<file path="src/rtl/cache_ctrl_dm.sv">
// cache_ctrl_dm: direct-mapped cache tag controller, write-through.
// Ports: clk, reset (async, high); readFlag/writeFlag/flush requests with
// tag/index; mem_ack from memory. Outputs: stall, hit/miss pulses,
// mem_req/mem_we/mem_idx/mem_tag to memory, saturating hit/miss counts.
module cache_ctrl_dm #(
    parameter int TAG_W = 8,
    parameter int IDX_W = 3,
    parameter int CNT_W = 16
) (
    input  logic             clk,
    input  logic             reset,
    input  logic             readFlag,
    input  logic             writeFlag,
    input  logic             flush,
    input  logic [TAG_W-1:0] tag,
    input  logic [IDX_W-1:0] index,
    input  logic             mem_ack,
    output logic             stall,
    output logic             hit,
    output logic             miss,
    output logic             mem_req,
    output logic             mem_we,
    output logic [IDX_W-1:0] mem_idx,
    output logic [TAG_W-1:0] mem_tag,
    output logic [CNT_W-1:0] hit_count,
    output logic [CNT_W-1:0] miss_count
);

    localparam int ENTRIES = 1 << IDX_W;

    typedef enum logic [1:0] {
        S_IDLE,
        S_LOOKUP,
        S_MEM_WAIT,
        S_FLUSH
    } state_t;

    state_t           r_state;
    logic [ENTRIES-1:0] r_valid;
    logic [TAG_W-1:0] r_tags [ENTRIES];
    logic [TAG_W-1:0] r_tag;
    logic [IDX_W-1:0] r_idx;
    logic [IDX_W-1:0] r_fidx;
    logic             r_op_we;
    logic             r_stall;
    logic             r_hit;
    logic             r_miss;
    logic             r_mem_req;
    logic             r_mem_we;
    logic [CNT_W-1:0] r_hit_cnt;
    logic [CNT_W-1:0] r_miss_cnt;
    logic             w_match;

    // Table is only modified outside IDLE, so matching against the live
    // request at acceptance gives the same answer as matching in LOOKUP,
    // and lets hit/miss be registered pulses during the LOOKUP cycle.
    assign w_match = r_valid[index] && (r_tags[index] == tag);

    always_ff @(posedge clk or posedge reset) begin
        if (reset) begin
            r_state    <= S_IDLE;
            r_valid    <= '0;
            for (int i = 0; i < ENTRIES; i++) r_tags[i] <= '0;
            r_tag      <= '0;
            r_idx      <= '0;
            r_fidx     <= '0;
            r_op_we    <= 1'b0;
            r_stall    <= 1'b0;
            r_hit      <= 1'b0;
            r_miss     <= 1'b0;
            r_mem_req  <= 1'b0;
            r_mem_we   <= 1'b0;
            r_hit_cnt  <= '0;
            r_miss_cnt <= '0;
        end else begin
            unique case (r_state)
                S_IDLE: begin
                    r_hit  <= 1'b0;
                    r_miss <= 1'b0;
                    if (flush) begin
                        r_state <= S_FLUSH;
                        r_stall <= 1'b1;
                        r_fidx  <= '0;
                    end else if (writeFlag || readFlag) begin
                        r_state <= S_LOOKUP;
                        r_stall <= 1'b1;
                        r_tag   <= tag;
                        r_idx   <= index;
                        r_op_we <= writeFlag;
                        r_hit   <= w_match;
                        r_miss  <= !w_match;
                    end
                end
                S_LOOKUP: begin
                    r_hit  <= 1'b0;
                    r_miss <= 1'b0;
                    if (r_hit && (r_hit_cnt != {CNT_W{1'b1}}))
                        r_hit_cnt <= r_hit_cnt + 1'b1;
                    if (r_miss && (r_miss_cnt != {CNT_W{1'b1}}))
                        r_miss_cnt <= r_miss_cnt + 1'b1;
                    if (r_hit && !r_op_we) begin
                        r_state <= S_IDLE;
                        r_stall <= 1'b0;
                    end else begin
                        r_state   <= S_MEM_WAIT;
                        r_mem_req <= 1'b1;
                        r_mem_we  <= r_op_we;
                    end
                end
                S_MEM_WAIT: begin
                    // Read fill and write allocate both install the line.
                    if (mem_ack) begin
                        r_valid[r_idx] <= 1'b1;
                        r_tags[r_idx]  <= r_tag;
                        r_state        <= S_IDLE;
                        r_stall        <= 1'b0;
                        r_mem_req      <= 1'b0;
                        r_mem_we       <= 1'b0;
                    end
                end
                S_FLUSH: begin
                    r_valid[r_fidx] <= 1'b0;
                    r_fidx          <= r_fidx + 1'b1;
                    if (r_fidx == IDX_W'(ENTRIES - 1)) begin
                        r_state <= S_IDLE;
                        r_stall <= 1'b0;
                    end
                end
                default: begin
                    r_state <= S_IDLE;
                    r_stall <= 1'b0;
                end
            endcase
        end
    end

    assign stall      = r_stall;
    assign hit        = r_hit;
    assign miss       = r_miss;
    assign mem_req    = r_mem_req;
    assign mem_we     = r_mem_we;
    assign mem_idx    = r_idx;
    assign mem_tag    = r_tag;
    assign hit_count  = r_hit_cnt;
    assign miss_count = r_miss_cnt;

endmodule

</file>
<file path="config.mk">
export PLATFORM = ihp-sg13g2
export DESIGN_NAME = cache_ctrl_dm
export DESIGN_NICKNAME = d
export VERILOG_FILES = /design/src/rtl/cache_ctrl_dm.sv
export SDC_FILE = /design/constraint.sdc
export NUM_CORES = 1
export LEC_CHECK = 0
export BUFFER_PORTS_ARGS = -buffer_cell sg13g2_buf_2
export CAP_MARGIN = 20
export CORE_ASPECT_RATIO = 0.8
export CORE_MARGIN = 17
export CORE_UTILIZATION = 40
export DETAILED_ROUTE_END_ITERATION = 8
export HOLD_SLACK_MARGIN = 0.06
export PLACE_DENSITY = 0.7
export RECOVER_POWER = 50
export SKIP_LAST_GASP = 1
export SYNTH_ARGS = -nofsm -noshare
export SYNTH_HDL_FRONTEND = slang
export SYNTH_SLANG_ARGS = --single-unit
</file>
<file path="constraint.sdc">
create_clock -name clk -period 3.8 [get_ports clk]
set_input_delay 0.76 -clock clk [delete_from_list [all_inputs] [get_ports clk]]
set_output_delay 0.76 -clock clk [all_outputs]
set_load 0.01 [all_outputs]
</file>
<file path="ihp-sg13g2_excerpts/config.mk">
# From ihp-sg13g2/config.mk (excerpt)
# The design's config.mk overrides what is set with ?=.
export DONT_USE_CELLS += \
sg13g2_lgcp_1 \
sg13g2_sighold \
sg13g2_slgcp_1 \
sg13g2_dfrbp_2
export IO_PLACER_V ?= Metal2
export IO_PLACER_H ?= Metal3
export CORE_MARGIN ?= 17.5
export PLACE_DENSITY ?= 0.65
export MIN_ROUTING_LAYER    ?= Metal2
export MAX_ROUTING_LAYER    ?= Metal5
</file>
<file path="ihp-sg13g2_excerpts/tech.lef">
# From ihp-sg13g2/lef/sg13g2_tech.lef (excerpt)
LAYER Metal1
  TYPE ROUTING ;
  DIRECTION HORIZONTAL ;
  PITCH 0.42 ;
  WIDTH 0.16 ;
END Metal1
LAYER Metal2
  TYPE ROUTING ;
  DIRECTION VERTICAL ;
  PITCH 0.48 ;
  WIDTH 0.20 ;
END Metal2
LAYER Metal3
  TYPE ROUTING ;
  DIRECTION HORIZONTAL ;
  PITCH 0.42 ;
  WIDTH 0.20 ;
END Metal3
LAYER Metal4
  TYPE ROUTING ;
  DIRECTION VERTICAL ;
  PITCH 0.48 ;
  WIDTH 0.20 ;
END Metal4
LAYER Metal5
  TYPE ROUTING ;
  DIRECTION HORIZONTAL ;
  PITCH 0.42 ;
  WIDTH 0.20 ;
END Metal5
# From ihp-sg13g2/lef/sg13g2_stdcell.lef (excerpt)
SITE CoreSite
  CLASS CORE ;
  SIZE 0.48 BY 3.78 ;
END CoreSite
</file>
<file path="ihp-sg13g2_excerpts/setRC.tcl">
# From ihp-sg13g2/setRC.tcl (excerpt)
# kohm/um and pF/um, for estimates until the routed wires are extracted.
set_layer_rc -layer Metal2 -resistance 2.53519E-03 -capacitance 1.69121E-04
set_layer_rc -layer Metal3 -resistance 1.54329E-03 -capacitance 1.82832E-04
set_layer_rc -layer Metal4 -resistance 6.31424E-04 -capacitance 1.66454E-04
set_layer_rc -layer Metal5 -resistance 6.84051E-04 -capacitance 8.57431E-05
set_wire_rc -signal -resistance 2.07259E-03 -capacitance 1.73072E-04
set_wire_rc -clock -resistance 2.48603E-03 -capacitance 1.44812E-04
</file>
<file path="ihp-sg13g2_excerpts/cells.lib">
/* Parts of the Liberty data used for synthesis and timing (excerpt, values as in the source). It
   holds, for a selection of cell families, the type with the most instances after synthesis of the
   first run. Some cells of the worst setup path after layout of the first run are included. Delay
   tables are given for some arcs of that path, cut to the rows and columns near its slews and
   loads. Of an arc's conditions, only those that set its delay on the path are kept. The other
   tables are samples, cut to their first index points. Everything else is left out. */
/* ihp-sg13g2/lib/sg13g2_stdcell_typ_1p20V_25C.lib */
library (sg13g2_stdcell_typ_1p20V_25C) {
  delay_model : table_lookup;
  capacitive_load_unit (1,pf);
  leakage_power_unit : "1pW";
  time_unit : "1ns";
  voltage_unit : "1V";
  input_threshold_pct_fall : 50;
  input_threshold_pct_rise : 50;
  nom_temperature : 25;
  nom_voltage : 1.2;
  output_threshold_pct_fall : 50;
  output_threshold_pct_rise : 50;
  slew_lower_threshold_pct_fall : 20;
  slew_lower_threshold_pct_rise : 20;
  slew_upper_threshold_pct_fall : 80;
  slew_upper_threshold_pct_rise : 80;
  operating_conditions (sg13g2_stdcell_typ_1p20V_25C) {
    process : 1;
    temperature : 25;
    voltage : 1.2;
  }
  power_lut_template (POWER_7x7ds1) {
    variable_1 : input_transition_time;
    variable_2 : total_output_net_capacitance;
  }
  lu_table_template (TIMING_DELAY_7x7ds1) {
    variable_1 : input_net_transition;
    variable_2 : total_output_net_capacitance;
  }
  power_lut_template (passive_POWER_7x1ds1) {
    variable_1 : input_transition_time;
  }
  cell (sg13g2_buf_1) {
    area : 7.2576;
    pin (X) {
      direction : "output";
      function : "A";
      timing () {
        related_pin : "A";
        timing_sense : positive_unate;
        timing_type : combinational;
        cell_rise (TIMING_DELAY_7x7ds1) {
          index_1 ("0.0186, 0.0966, 0.174, 0.3294, 0.6408");
          index_2 ("0.001, 0.0234, 0.039, 0.0648");
          values ( \
            "0.0497009, 0.115315, 0.158891, 0.230819", \
            "0.0829743, 0.149228, 0.192875, 0.26469", \
            "0.103788, 0.170779, 0.214343, 0.286279", \
            "0.132908, 0.202704, 0.246186, 0.317797", \
            "0.172056, 0.249008, 0.292117, 0.363637" \
          );
        }
      }
    }
    pin (A) {
      direction : "input";
      capacitance : 0.00226339;
    }
  }
  cell (sg13g2_dfrbpq_1) {
    area : 48.9888;
    cell_leakage_power : 510.516;
    pin (Q) {
      direction : "output";
      function : "IQ";
    }
    pin (CLK) {
      direction : "input";
      capacitance : 0.00276968;
      internal_power () {
        rise_power (passive_POWER_7x1ds1) {
          index_1 ("0.0186, 0.0966");
          values ( \
            "0.0110468, 0.0106605" \
          );
        }
      }
    }
    pin (D) {
      direction : "input";
      capacitance : 0.00141962;
    }
    pin (RESET_B) {
      direction : "input";
      capacitance : 0.00508666;
    }
    ff (IQ,IQN) {
      clear : "RESET_B'";
      clocked_on : "CLK";
      next_state : "D";
    }
  }
  cell (sg13g2_mux2_1) {
    area : 18.144;
    cell_leakage_power : 246.339;
    pin (X) {
      direction : "output";
      function : "(!S*A0)+(S*A1)";
      timing () {
        related_pin : "S";
        timing_sense : negative_unate;
        timing_type : combinational;
        when : "(A0 * !A1)";
        cell_fall (TIMING_DELAY_7x7ds1) {
          index_1 ("0.174, 0.3294, 0.6408");
          index_2 ("0.001, 0.0234");
          values ( \
            "0.193266, 0.259153", \
            "0.223782, 0.289763", \
            "0.268417, 0.334422" \
          );
        }
      }
      internal_power () {
        related_pin : "S";
        rise_power (POWER_7x7ds1) {
          index_1 ("0.0186, 0.0966");
          index_2 ("0.001, 0.0234");
          values ( \
            "0.00907677, 0.00945737", \
            "0.00898543, 0.00934673" \
          );
        }
      }
    }
    pin (A0) {
      direction : "input";
      capacitance : 0.00278055;
    }
    pin (A1) {
      direction : "input";
      capacitance : 0.00288461;
    }
    pin (S) {
      direction : "input";
      capacitance : 0.00505031;
    }
  }
  cell (sg13g2_nand3_1) {
    area : 9.072;
    pin (Y) {
      direction : "output";
      function : "!(A*B*C)";
      timing () {
        related_pin : "C";
        timing_sense : negative_unate;
        timing_type : combinational;
        cell_fall (TIMING_DELAY_7x7ds1) {
          index_1 ("0.174, 0.3294");
          index_2 ("0.001, 0.0234");
          values ( \
            "0.099889, 0.250183", \
            "0.123249, 0.295429" \
          );
        }
      }
    }
    pin (A) {
      direction : "input";
      capacitance : 0.00287977;
    }
    pin (B) {
      direction : "input";
      capacitance : 0.00300949;
    }
    pin (C) {
      direction : "input";
      capacitance : 0.00297917;
    }
  }
  cell (sg13g2_nor2_1) {
    area : 7.2576;
    cell_leakage_power : 82.9235;
    pin (Y) {
      direction : "output";
      function : "!(A+B)";
    }
    pin (A) {
      direction : "input";
      capacitance : 0.00304068;
    }
    pin (B) {
      direction : "input";
      capacitance : 0.00291906;
    }
  }
  cell (sg13g2_nor2b_1) {
    area : 9.072;
    pin (Y) {
      direction : "output";
      function : "!(A+!B_N)";
      timing () {
        related_pin : "B_N";
        timing_sense : positive_unate;
        timing_type : combinational;
        cell_rise (TIMING_DELAY_7x7ds1) {
          index_1 ("0.0186, 0.0966");
          index_2 ("0.001, 0.0234, 0.039");
          values ( \
            "0.0718906, 0.203199, 0.292994", \
            "0.105429, 0.236985, 0.327056" \
          );
        }
      }
    }
    pin (A) {
      direction : "input";
      capacitance : 0.00292348;
    }
    pin (B_N) {
      direction : "input";
      capacitance : 0.00226593;
    }
  }
  cell (sg13g2_nor3_1) {
    area : 9.072;
    pin (Y) {
      direction : "output";
      function : "!(A+B+C)";
      timing () {
        related_pin : "C";
        timing_sense : negative_unate;
        timing_type : combinational;
        cell_rise (TIMING_DELAY_7x7ds1) {
          index_1 ("0.174, 0.3294");
          index_2 ("0.039, 0.0648");
          values ( \
            "0.452484, 0.678887", \
            "0.516709, 0.74326" \
          );
        }
      }
    }
    pin (A) {
      direction : "input";
      capacitance : 0.00301098;
    }
    pin (B) {
      direction : "input";
      capacitance : 0.00302226;
    }
    pin (C) {
      direction : "input";
      capacitance : 0.00289876;
    }
  }
  cell (sg13g2_xnor2_1) {
    area : 14.5152;
    cell_leakage_power : 194.767;
    pin (Y) {
      direction : "output";
      function : "!(A^B)";
    }
    pin (A) {
      direction : "input";
      capacitance : 0.00562179;
    }
    pin (B) {
      direction : "input";
      capacitance : 0.00508831;
    }
  }
}
</file>
== Yosys cells after proc, flatten, opt, wreduce, memory -nomap -nowiden ==
Cells that the tools add are included.

* RAM bits: 0
* Memory bits (read-only): 0
* Word-level logic and storage cells: 113
* Bits in registers: 126
* Memories: 0
* Latch bits: 0
* Input port bits: 17

* Div/mod/pow operators: 0
* Mux-type cells: 38
* $add $sub $neg: 3
* Order comparisons: 8
* Multipliers: 0
* Shift operators: 0
* Bitwise logic cells: 6
* Reductions and logical operators: 24
* Equality and inequality tests: 13

{| class="wikitable"
|+ Operators by type and width
! operator !! number
|-
| $bwmux W64 || 1
|-
| $add A16 B1 Y16 const B || 2
|-
| $mux W8 || 4
|-
| $ne A16 B16 Y1 const B || 2
|-
| $bmux W8 S3 || 1
|-
| $demux W8 S3 || 1
|-
| $pmux W8 S2 || 1
|-
| $mux W1 || 14
|-
| $lt A3 B4 Y1 const B || 3
|-
| $mux W2 || 5
|-
| $ne A2 B2 Y1 const B || 5
|-
| $reduce_and A2 Y1 || 5
|-
| $reduce_and A3 Y1 || 3
|-
| $and A8 B8 Y8 || 1
|-
| $eq A8 B8 Y1 || 1
|-
| $ge A4 B4 Y1 const B || 2
|-
| $not A3 Y4 || 2
|-
| $not A8 Y8 || 1
|-
| $or A8 B8 Y8 || 1
|-
| $pmux W1 S2 || 4
|-
| $pmux W2 S4 || 1
|-
| $reduce_bool A2 Y1 || 4
|-
| $logic_and A1 B1 Y1 || 7
|-
| $demux W1 S3 || 2
|-
| 16 further kinds || 19
|}

== Logic depth before layout (Yosys ltp) ==
Gate-level depths: netlist of the first run.

* Depth after elaboration: 10
* Gate-level depth with buffers: 8
* Mapped depth without buffers: 6

== Least setup slack after synthesis of the first run ==
Ideal clock, no wire load.

* Path kind: input-to-reg
* Start point: in index[0]
* End point: reg r_hit (netlist: hit)
* Data required time: 3.683 ns
* Path slack: 2.006 ns
* Arrival: 1.676 ns
* Cell stages on the path: 8
* Library setup time: 0.117 ns
* Path through: buf_4 > buf_8 > mux4_1 > mux2_1 > xnor2_1 > nand3_1 > nor4_1 > a21o_1

* Cells in the longest elaborated chain, start to end: 9
* Elaborated cells between the ends (all ways): 11
* Classes of those cells: eq/ne: 1; mux: 8; bitwise: 1; reduce/logical: 1

{| class="wikitable"
|+ Ends and longest elaborated chain
! element !! line !! text
|-
| start: declaration || 16 || <nowiki>input logic [IDX_W-1:0] index,</nowiki>
|-
| $not A3 Y4 (implied by the code) || 57 || <nowiki>assign w_match = r_valid[index] && (r_tags[index] == tag);</nowiki>
|-
| $bmux W8 S3 || 57 ||
|-
| $mux W8 (implied by the code) (2 in a row) || 57 ||
|-
| $eq A8 B8 Y1 || 57 ||
|-
| $logic_and A1 B1 Y1 (*) || 57 ||
|-
| $mux W1 (*) || 84 || <nowiki>end else if (writeFlag || readFlag) begin</nowiki>
|-
| $mux W1 (*) || 80 || <nowiki>if (flush) begin</nowiki>
|-
| $pmux W1 S2 (*) || 76 || <nowiki>unique case (r_state)</nowiki>
|-
| end signal: assignment || 90 || <nowiki>r_hit <= w_match;</nowiki>
|-
| end: declaration || 46 || <nowiki>logic r_hit;</nowiki>
|}

Every way passes the cells marked *; elsewhere a longest branch is shown, timed or not. The select of a mux whose other input is x is not followed.
A chain may end at the register's enable or synchronous reset.

== Final worst setup path of the first run ==
* Start point: in mem_ack
* End point: reg r_tags[17] in the netlist's numbering

* Cells in the longest elaborated chain, start to end: 1

{| class="wikitable"
|+ Ends and longest elaborated chain
! element !! line !! text
|-
| start: declaration || 17 || <nowiki>input logic mem_ack,</nowiki>
|-
| $reduce_and A2 Y1 (no line) || -- ||
|-
| end signal: indexed assignment || 114 || <nowiki>r_tags[r_idx] <= r_tag;</nowiki>
|-
| end: declaration || 40 || <nowiki>logic [TAG_W-1:0] r_tags [ENTRIES];</nowiki>
|}

No other way between the ends.

== Cells and area after synthesis of the first run, for the excerpt's cell types ==
{| class="wikitable"
|+ Instances and area
! cell type !! number !! area (µm²)
|-
| dfrbpq_1 || 126 || 6172.6
|-
| mux2_1 || 96 || 1741.8
|-
| xnor2_1 || 23 || 333.8
|-
| nor2_1 || 23 || 166.9
|-
| nand3_1 || 19 || 172.4
|-
| buf_1 || 15 || 108.9
|-
| nor3_1 || 14 || 127.0
|-
| nor2b_1 || 4 || 36.3
|-
| other types (22) || 143 || 1837.9
|-
| all cells || 463 || 10697.7
|}

== Worst setup path after layout of the first run, arc by arc ==
With extracted wires. A load is pins plus wire; the timer also models wire resistance, so a delay can differ from the table's value at that load.

* Path kind: input-to-reg
* Arrival at the input port: 0.7600 ns

{| class="wikitable"
|+ Arc by arc
! cell type !! pins !! edges !! wire delay to the input (ns) !! slew at the input (ns) !! fanout !! load (pF) !! cell delay (ns)
|-
| buf_1 || A->X || rise->rise || 0.0001 || 0.0002 || 2 || 0.0123 || 0.0749
|-
| nor2b_1 || B_N->Y || rise->rise || 0.0002 || 0.0578 || 5 || 0.0263 || 0.2368
|-
| nand3_1 || C->Y || rise->fall || 0.0006 || 0.2294 || 4 || 0.0180 || 0.2282
|-
| nor3_1 || C->Y || fall->rise || 0.0001 || 0.1878 || 5 || 0.0454 || 0.5141
|-
| buf_1 || A->X || rise->rise || 0.0006 || 0.5851 || 5 || 0.0441 || 0.2974
|-
| mux2_1 || S->X || rise->fall || 0.0010 || 0.1866 || 1 || 0.0030 || 0.2015
|}

* Arrival: 2.3154 ns
* Data required time: 4.0454 ns
* Path slack: 1.7300 ns

==> results.py, run 1 <==
metrics = {
    "timing": {
        "worst_pin_slew_ns": 0.591,
        "clock-skew-final_ns": 0.00697,
        "rsz0062_at_grt": "false",
        "hold_viol": 0,
        "period_share_pct": 54.5,
        "drv_fanout": 1,
        "timing.setup.tns_ns": 0,
        "setup_viol": 0,
        "slew_violations": 0,
        "fmax_ghz": 0.483,
        "layout_min_cycle_time_ns": 2.07,
        "maxSlewHeadroom_pct": 76.4,
    },
    "detailed_routing": {
        "firstDrtPassIters": 4,
        "drtIter0Drc": 196,
        "drtAntennaViolNets": 0,
        "route.metal3.wl_mm": 8.15,
        "drc_errors": 0,
        "vias": 3914,
        "routed-wl-metal4_um": 199,
        "wl_per_cell_um": 31.7,
        "viasPerCell": 6.62,
        "totalWireLength_mm": 18.7,
        "drt-metal2-wl_mm": 10.4,
    },
    "pwr": {
        "comb_power_share_pct": 15.8,
        "p_per_area_nw_per_um2": 410,
        "ir_drop_mv": 4.01,
        "switching_share_pct": 20.3,
        "seqPwrFrac_pct": 50.8,
        "p_int_w": 0.00415,
        "p_leak_nw": 941,
        "power_switching_w": 0.00106,
        "clock_power_share_pct": 33.4,
    },
    "clocking": {
        "clockBufferDepth": 3,
        "numCtsBuffers": 49,
        "cts-root-buf": "buf_8",
        "hold_buffers": 0,
        "cts_resized": 0,
        "clock_latency_ns": 0.37,
        "clk_transition_reported_paths_ns": 0.02,
        "cts_sinks": 126,
        "post-cts-setup-buffer-count": 0,
        "tritoncts": "built",
        "cts_max_level": 5,
    },
    "grt": {
        "grt_pass1_vias": 4195,
        "grt_overflow": 0,
        "grt_antenna_before_repair": 0,
        "grt_pass1_wl_mm": 29.5,
        "grt_max_degree": 17,
        "grtUsageTotal_pct": 6.54,
    },
    "critical_path": {
        "cp.required_ns": 4.05,
        "critPathLaunchType": "input pin",
        "path_cells": "buf_1, nor2b_1, nand3_1, nor3_1, buf_1, mux2_1",
        "crit_buf_inv": 2,
        "criticalPathCategory": "input pin to flop",
        "crit_fanout": 5,
        "crit_path_start": "mem_ack",
        "endpoint_kind": "flop",
        "critPathMostFrequentCell": "buf_1",
        "cp.arrival_ns": 2.32,
        "crit_slowest_cell": "nor3_1",
        "cpPeakStageDelay_ns": 0.51,
        "reg2reg_from": "r_state[0]",
        "critPathTopFamily": "simple AND/OR/NAND/NOR gates",
    },
    "run_status": {
        "status": "finished, violations left",
        "violations": "max-fanout violations",
    },
    "synthesis": {
        "avgSynthCellArea_um2": 23.1,
        "postSynthCellCount": 463,
        "synth_ff_type": "dfrbpq_1",
        "yosys_warnings": 1,
        "yosysTopAreaCellShare_pct": 57.7,
        "synthesis.nets": 480,
        "ys_seq_area_share_pct": 57.7,
        "synth_area_um2": 10700,
        "synth_area_leader_cell": "dfrbpq_1",
        "yosysUniqueCellTypes": 30,
        "yosys-top-cells-area": "dfrbpq_1, mux2_1, mux4_1, xnor2_1, a21oi_1",
        "synth_seq_cells": 126,
    },
    "job": {
        "maxCapViolations": 0,
    },
    "layout": {
        "num-fill-cells": 1424,
        "num-nets-final": 608,
        "diodes": 0,
        "layout-drive-gt1-share_pct": 13.2,
        "fin_util_pct": 48.5,
        "syn_to_final_growth_pct": 18.7,
    },
    "place": {
        "place.gp.congestion": 0.467,
        "numPortBuffers": 64,
        "dpl.hpwl_mm": 13.6,
    },
    "floorplan": {
        "die_x_um": 217,
        "die_h_um": 180,
        "rows": 38,
        "io_pins": 65,
        "floorplan.die_area_um2": 39100,
        "taps": 0,
        "start_util_pct": 40.8,
        "coreArea_um2": 26200,
    },
    "min_path": {
        "min-delay-path-class": "flop to flop",
        "hp-start": "hit_count[5]",
    },
}
[cells in the final DEF (no fill, tap or decap), drive strengths merged]
cell,count
a21o,2
a21oi,22
a22oi,1
and2,2
and3,2
buf,157
dfrbpq,126
inv,22
mux2,96
mux4,15
nand2,18
nand2b,5
nand3,19
nand3b,1
nand4,2
nor2,23
nor2b,6
nor3,16
nor4,8
o21ai,11
or2,1
or3,1
xnor2,23
xor2,12
[final timing paths]
check                           endpoint  slack, ns  depth (start not counted)
setup / recovery              r_tags[17]       1.73                          6
hold / removal              hit_count[5]       0.29                          1
setup reg to reg              r_tags[17]       2.01                          5
hold reg to reg             hit_count[5]       0.29                          1
max in group asynchronous     r_tags[38]       2.03                          6
min in group asynchronous  miss_count[5]       0.75                          2
[power groups by stage]
stage | sequential, W | combinational (W) | clock [W]
floorplan | 0.00260 | 0.000647 | 0
detailed placement | 0.00266 | 0.000828 | 0
CTS | 0.00265 | 0.000839 | 0.00175
global placement | 0.00265 | 0.000816 | 0
global route | 0.00268 | 0.000906 | 0.00182
finish | 0.00265 | 0.000821 | 0.00174
[kinds of logic (layout without fill, tap and decap cells)]
group	after synthesis	in the layout	synth area share, %
AO/OA/AOI/OAI	36	36	3.14
XOR/XNOR	35	35	4.75
buffers and inverters	51	179	3.85
flip-flops	126	126	57.7
multiplexers	111	111	21.6
AND/OR/NAND/NOR	104	104	8.94
[sequential cells by signal, summed over array words and instances, names as in the netlist, 2 cells and up]
name        count
r_valid         8
r_state         2
mem_tag         8
r_fidx          3
r_tags         64
mem_idx         3
hit_count      16
miss_count     16
[stage by stage]
stage               setup slack, ns  total power (W)  cell area, um2  std cells  hold slack, ns
floorplan                     0.677          0.00324           10700        463           0.274
global placement               1.41          0.00346           11300        540           0.278
detailed placement             1.37          0.00348           11300        540           0.282
CTS                            1.75          0.00524           12800        591           0.292
global route                   1.60          0.00541           12700        591           0.293
finish                         1.73          0.00521           12700        591           0.286
[synth_stat cells, types with 3 or more instances]
| cell type | number |
|---|---|
| xor2_1 | 12 |
| inv_1 | 20 |
| buf_8 | 3 |
| nand2b_1 | 5 |
| a21oi_1 | 22 |
| nor2b_1 | 4 |
| dfrbpq_1 | 126 |
| nor3_1 | 14 |
| nor2_1 | 23 |
| xnor2_1 | 23 |
| nand3_1 | 19 |
| nand2_1 | 18 |
| nor4_2 | 3 |
| o21ai_1 | 11 |
| mux2_1 | 96 |
| nor4_1 | 5 |
| buf_2 | 12 |
| buf_1 | 15 |
| mux4_1 | 15 |
[final cells by class]
type,instances,area (um2),area share (%)
clock inverter,2,10.9,0.0857
sequential,126,6170,48.6
multi-input combinational,286,4070,32.0
timing repair buffer,108,833,6.56
inverter,20,109,0.857
clock buffer,49,1500,11.8
[layer usage]
| metal | vias up | part of all wire (%) | GRT usage, % |
|---|---|---|---|
| Metal1 | 1998 | - | - |
| Metal2 | 1860 | 55 | 16.4 |
| Metal3 | 56 | 43 | 10.4 |
| Metal4 | 0 | 1.1 | 0 |
| Metal5 | - | 0 | 0 |
(Power assumes the default switching activity.)
==> run 2: changes to the inputs <==
- PLACE_DENSITY: 0.7 -> 0.73
- clock period: 3.8 -> 1.8 ns (I/O delays scaled with it)
==> results.py, run 2 (synthesis results as in run 1) <==
metrics = {
    "detailed_routing": {
        "firstDrtPassIters": 4,
        "drtAntennaViolNets": 0,
        "drc_errors": 0,
        "vias": 3918,
        "viasPerCell": 6.43,
        "wl_per_cell_um": 31.5,
        "drtIter0Drc": 228,
        "totalWireLength_mm": 19.2,
    },
    "floorplan": {
        "coreArea_um2": 26200,
        "die_x_um": 217,
        "floorplan.die_area_um2": 39100,
        "rows": 38,
        "taps": 0,
        "io_pins": 65,
        "die_h_um": 180,
        "start_util_pct": 40.8,
    },
    "timing": {
        "fmax_ghz": 0.696,
        "drv_fanout": 1,
        "period_share_pct": 79.9,
        "timing.final.ws_setup_ns": 0.362,
        "layout_min_cycle_time_ns": 1.44,
        "timing.setup.tns_ns": 0,
        "setup_viol": 0,
        "maxSlewHeadroom_pct": 74.6,
        "clock-skew-final_ns": 0.00706,
        "rsz0062_at_grt": "false",
        "slew_violations": 0,
        "hold_viol": 0,
        "worst_pin_slew_ns": 0.636,
        "timing.hold.ws_ns": 0.210,
    },
    "critical_path": {
        "cp.arrival_ns": 1.68,
        "endpoint_kind": "flop",
        "crit_fanout": 7,
        "criticalPathCategory": "flop to flop",
        "r2r_end": "mem_tag[2]",
        "cp-endpoint": "mem_tag[2]",
        "r2r_cells": 5,
        "cp.required_ns": 2.04,
        "rrSetupSlack_ns": 0.36,
        "reg2reg_from": "r_state[0]",
        "critPathLaunchType": "flop",
        "crit_path_start": "r_state[0]",
    },
    "job": {
        "maxCapViolations": 0,
    },
    "pwr": {
        "p_per_area_nw_per_um2": 853,
        "clock_power_share_pct": 33.3,
        "power_switching_w": 0.00228,
        "p_total_w": 0.0111,
        "p_int_w": 0.00877,
        "comb_power_share_pct": 16.1,
        "switching_share_pct": 20.6,
        "ir_drop_mv": 8.17,
        "p_leak_nw": 937,
        "seqPwrFrac_pct": 50.6,
    },
    "clocking": {
        "cts_resized": 0,
        "tritoncts": "built",
        "clock_latency_ns": 0.37,
        "numCtsBuffers": 49,
        "cts-root-buf": "buf_8",
        "hold_buffers": 0,
        "cts_max_level": 5,
        "post-cts-setup-buffer-count": 0,
        "clockBufferDepth": 3,
        "cts_sinks": 126,
        "clk_transition_reported_paths_ns": 0.02,
    },
    "layout": {
        "num-nets-final": 626,
        "finalNonFillerCells": 609,
        "final_common_cell": "dfrbpq_1",
        "syn_to_final_growth_pct": 21.1,
        "layout-drive-gt1-share_pct": 17.6,
        "final_cell_mix": "dfrbpq_1, mux2_1, buf_1, buf_2, buf_8",
        "regMostFlops": "r_tags",
        "largest_reg_flops": 64,
        "diodes": 0,
    },
    "grt": {
        "grtUsageTotal_pct": 6.62,
        "grt_antenna_before_repair": 0,
        "grt_max_degree": 17,
        "grt_pass1_vias": 4242,
        "grt_overflow": 0,
        "grt_pass1_wl_mm": 30.0,
    },
    "place": {
        "dpl.hpwl_mm": 14.3,
        "place_ws_ns": 0.164,
        "numPortBuffers": 64,
        "place.gp.congestion": 0.467,
        "place_inst": 558,
    },
    "run_status": {
        "violations": "max-fanout violations",
        "status": "finished, violations left",
    },
    "min_path": {
        "whs_path_depth": 2,
        "hp-start": "tag[3]",
        "min-delay-path-class": "input pin to flop",
    },
}
## run 2: changes by cell type in the layout (fill, tap and decap cells not counted), moves of 2 or more
cell and delta:
buf_1 -6, buf_8 +2, buf_2 +21, nor4_2 +3
nor4_1 -3
## run 2: critical path: stages, from the launching register on
cell and delay [ns]:
dfrbpq_1 0.22, buf_1 0.15, nor3_1 0.19, o21ai_1 0.37
buf_1 0.22, mux2_1 0.17
## run 2: layout make-up
type / count / area [um2]
sequential: 126 / 6170
fill: 1380 / 13200
clock buffer: 49 / 1500
inverter: 20 / 109
multi-input combinational: 286 / 4110
clock inverter: 2 / 10.9
timing repair buffer: 126 / 1040
## run 2: power by group through the flow
stage / sequential, W / combinational, W / clock (W)
floorplan: 0.00546 / 0.00137 / 0
global route: 0.00568 / 0.00195 / 0.00386
detailed placement: 0.00562 / 0.00179 / 0
CTS: 0.00559 / 0.00181 / 0.00371
global placement: 0.00559 / 0.00173 / 0
finish: 0.00559 / 0.00178 / 0.00368
## run 2: stage by stage
| stage | area [um2] | utilization, % |
|---|---|---|
| after floorplan | 10700 | - |
| after global placement | 11500 | 43.8 |
| after detailed placement | 11500 | 43.8 |
| after CTS | 13000 | 49.6 |
| after global routing | 13000 | 49.4 |
| final | 13000 | 49.4 |
## run 2: routing by layer
layer	share of wire, %	GRT usage, %	wire length [um]
Metal5	0	0	0
Metal4	1.3	0.0450	244
Metal3	43	10.4	8270
Metal2	56	16.7	10700
## run 2: worst min path at each step
stage | slack [ns] | to
after floorplan | 0.27 | mem_we
after CTS | 0.18 | mem_tag[3]
after global routing | 0.18 | mem_tag[1]
after global placement | 0.28 | hit_count[5]
after detailed placement | 0.28 | hit_count[12]
final | 0.21 | mem_tag[3]
==> run 3: changes to the inputs <==
- clock period: 1.8 -> 1.2 ns (I/O delays scaled with it)
==> results.py, run 3 (synthesis results as in run 1) <==
metrics = {
    "layout": {
        "largest_reg_flops": 64,
        "regMostFlops": "r_tags",
        "layout-drive-gt1-share_pct": 25.5,
        "num-fill-cells": 1351,
        "finalNonFillerCells": 674,
        "final_common_cell": "dfrbpq_1",
        "syn_to_final_growth_pct": 28.9,
        "num-nets-final": 691,
        "final_cell_mix": "dfrbpq_1, buf_1, mux2_1, buf_2, buf_8",
        "fin_util_pct": 52.6,
        "diodes": 0,
        "stdcell_area_um2": 13800,
    },
    "detailed_routing": {
        "drt-metal2-wl_mm": 10.9,
        "drtAntennaViolNets": 0,
        "wl_per_cell_um": 29.6,
        "drtIter0Drc": 228,
        "vias": 4167,
        "routed-wl-metal4_um": 306,
        "totalWireLength_mm": 20.0,
        "route.metal3.wl_mm": 8.73,
        "firstDrtPassIters": 4,
        "drc_errors": 0,
        "viasPerCell": 6.18,
    },
    "timing": {
        "period_share_pct": 100,
        "fmax_ghz": 0.829,
        "timing.hold.ws_ns": 0.0846,
        "layout_min_cycle_time_ns": 1.21,
        "slew_violations": 0,
        "drv_fanout": 1,
        "maxSlewHeadroom_pct": 89.3,
        "worst_pin_slew_ns": 0.269,
        "timing.setup.tns_ns": -0.00793,
        "hold_viol": 0,
        "rsz0062_at_grt": "true",
        "setup_viol": 2,
        "clock-skew-final_ns": 0.00422,
        "timing.final.ws_setup_ns": -0.00556,
    },
    "pwr": {
        "p_per_area_nw_per_um2": 1220,
        "ir_drop_mv": 20.4,
        "p_leak_nw": 893,
    },
    "clocking": {
        "clockBufferDepth": 3,
        "clock_latency_ns": 0.37,
        "tritoncts": "built",
        "clk_transition_reported_paths_ns": 0.02,
        "numCtsBuffers": 49,
        "cts-root-buf": "buf_8",
        "cts_sinks": 126,
        "cts_max_level": 5,
    },
    "critical_path": {
        "critPathLaunchType": "flop",
        "path_cells": "nand3_1, nor4_2, nor2b_2, nand3_1, buf_2, buf_1, xnor2_1",
        "crit_slowest_cell": "dfrbpq_2",
        "criticalPathCategory": "flop to flop",
        "endpoint_kind": "flop",
        "crit_fanout": 3,
        "cp.required_ns": 1.45,
        "cp.arrival_ns": 1.45,
        "cpPeakStageDelay_ns": 0.19,
        "critPathMostFrequentCell": "nand3_1",
    },
    "floorplan": {
        "floorplan.die_area_um2": 39100,
        "die_h_um": 180,
        "coreArea_um2": 26200,
        "io_pins": 65,
        "taps": 0,
        "rows": 38,
        "die_x_um": 217,
        "start_util_pct": 40.8,
    },
    "grt": {
        "grt_pass1_wl_mm": 31.2,
        "grt_overflow": 0,
        "grt_pass1_vias": 4477,
        "grt_max_degree": 17,
        "grt_antenna_before_repair": 0,
        "grtUsageTotal_pct": 6.97,
    },
    "place": {
        "dpl.hpwl_mm": 14.6,
        "place_inst": 604,
        "numPortBuffers": 64,
        "dpl_cell_area_um2": 12000,
        "place.gp.congestion": 0.487,
    },
    "run_status": {
        "violations": "max-fanout violations, negative setup slack",
        "status": "finished, violations left",
    },
    "job": {
        "maxCapViolations": 0,
    },
    "min_path": {
        "min-delay-path-class": "input pin to flop",
    },
}
## run 3: cell count changes in the layout (fill, tap and decap cells not counted), sizes merged
cell,change
buf,+63
dlygate4sd3,+2
## run 3: report_power, final
group	internal, W	switching [W]
sequential	0.00774	0.000640
clock	0.00395	0.00154
combinational	0.00163	0.00126
total	0.0133	0.00344
## run 3: final cells by class
type | count | area (um2) | share of cell area (%)
flip-flops and latches | 126 | 6190 | 44.9
multi-input cells | 286 | 4250 | 30.8
repair buffers | 191 | 1730 | 12.5
clock buffers | 49 | 1500 | 10.9
inverters | 20 | 109 | 0.789
clock inverters | 2 | 10.9 | 0.0789
## run 3: worst paths after layout
check,startpoint,cells after the start,endpoint,slack (ns)
worst max-delay path,miss_count[2],7,miss_count[9],-0.006
worst min-delay path,tag[4],2,mem_tag[4],0.08
worst max register to register,miss_count[2],7,miss_count[9],-0.006
worst min register to register,miss_count[11],1,miss_count[11],0.28
max in group asynchronous,reset,4,mem_tag[7],0.42
min in group asynchronous,reset,3,hit_count[11],0.36
## run 3: through the flow
step                      setup WS, ns  total power [W]
final                         -0.00556           0.0168
after global routing            -0.132           0.0175
after CTS                      -0.0172           0.0168
after detailed placement        -0.247           0.0112
after global placement          -0.225           0.0111
after floorplan                -0.0303           0.0102
## run 3: routing by layer
| layer | share of wire, % | track usage (%) |
|---|---|---|
| Metal5 | 0 | 0 |
| Metal2 | 55 | 17.7 |
| Metal3 | 44 | 11.0 |
| Metal4 | 1.5 | 0 |
## run 3: repair_timing
action                                 CTS  global route
setup endpoints to repair               63            55
pin swaps                                6            12
endpoints found under the hold margin    0             2
setup buffers                            4            16
hold buffers                             0             2
resized for setup                        4            27
## run 3: critical path, delay by kind of cell, from the launching register on
| family | cells | cell delay [ns] |
|---|---|---|
| buffers and inverters | 2 | 0.20 |
| DFF | 1 | 0.19 |
| and+or+nand+nor | 4 | 0.61 |
| xor gates and xnor gates | 1 | 0.08 |
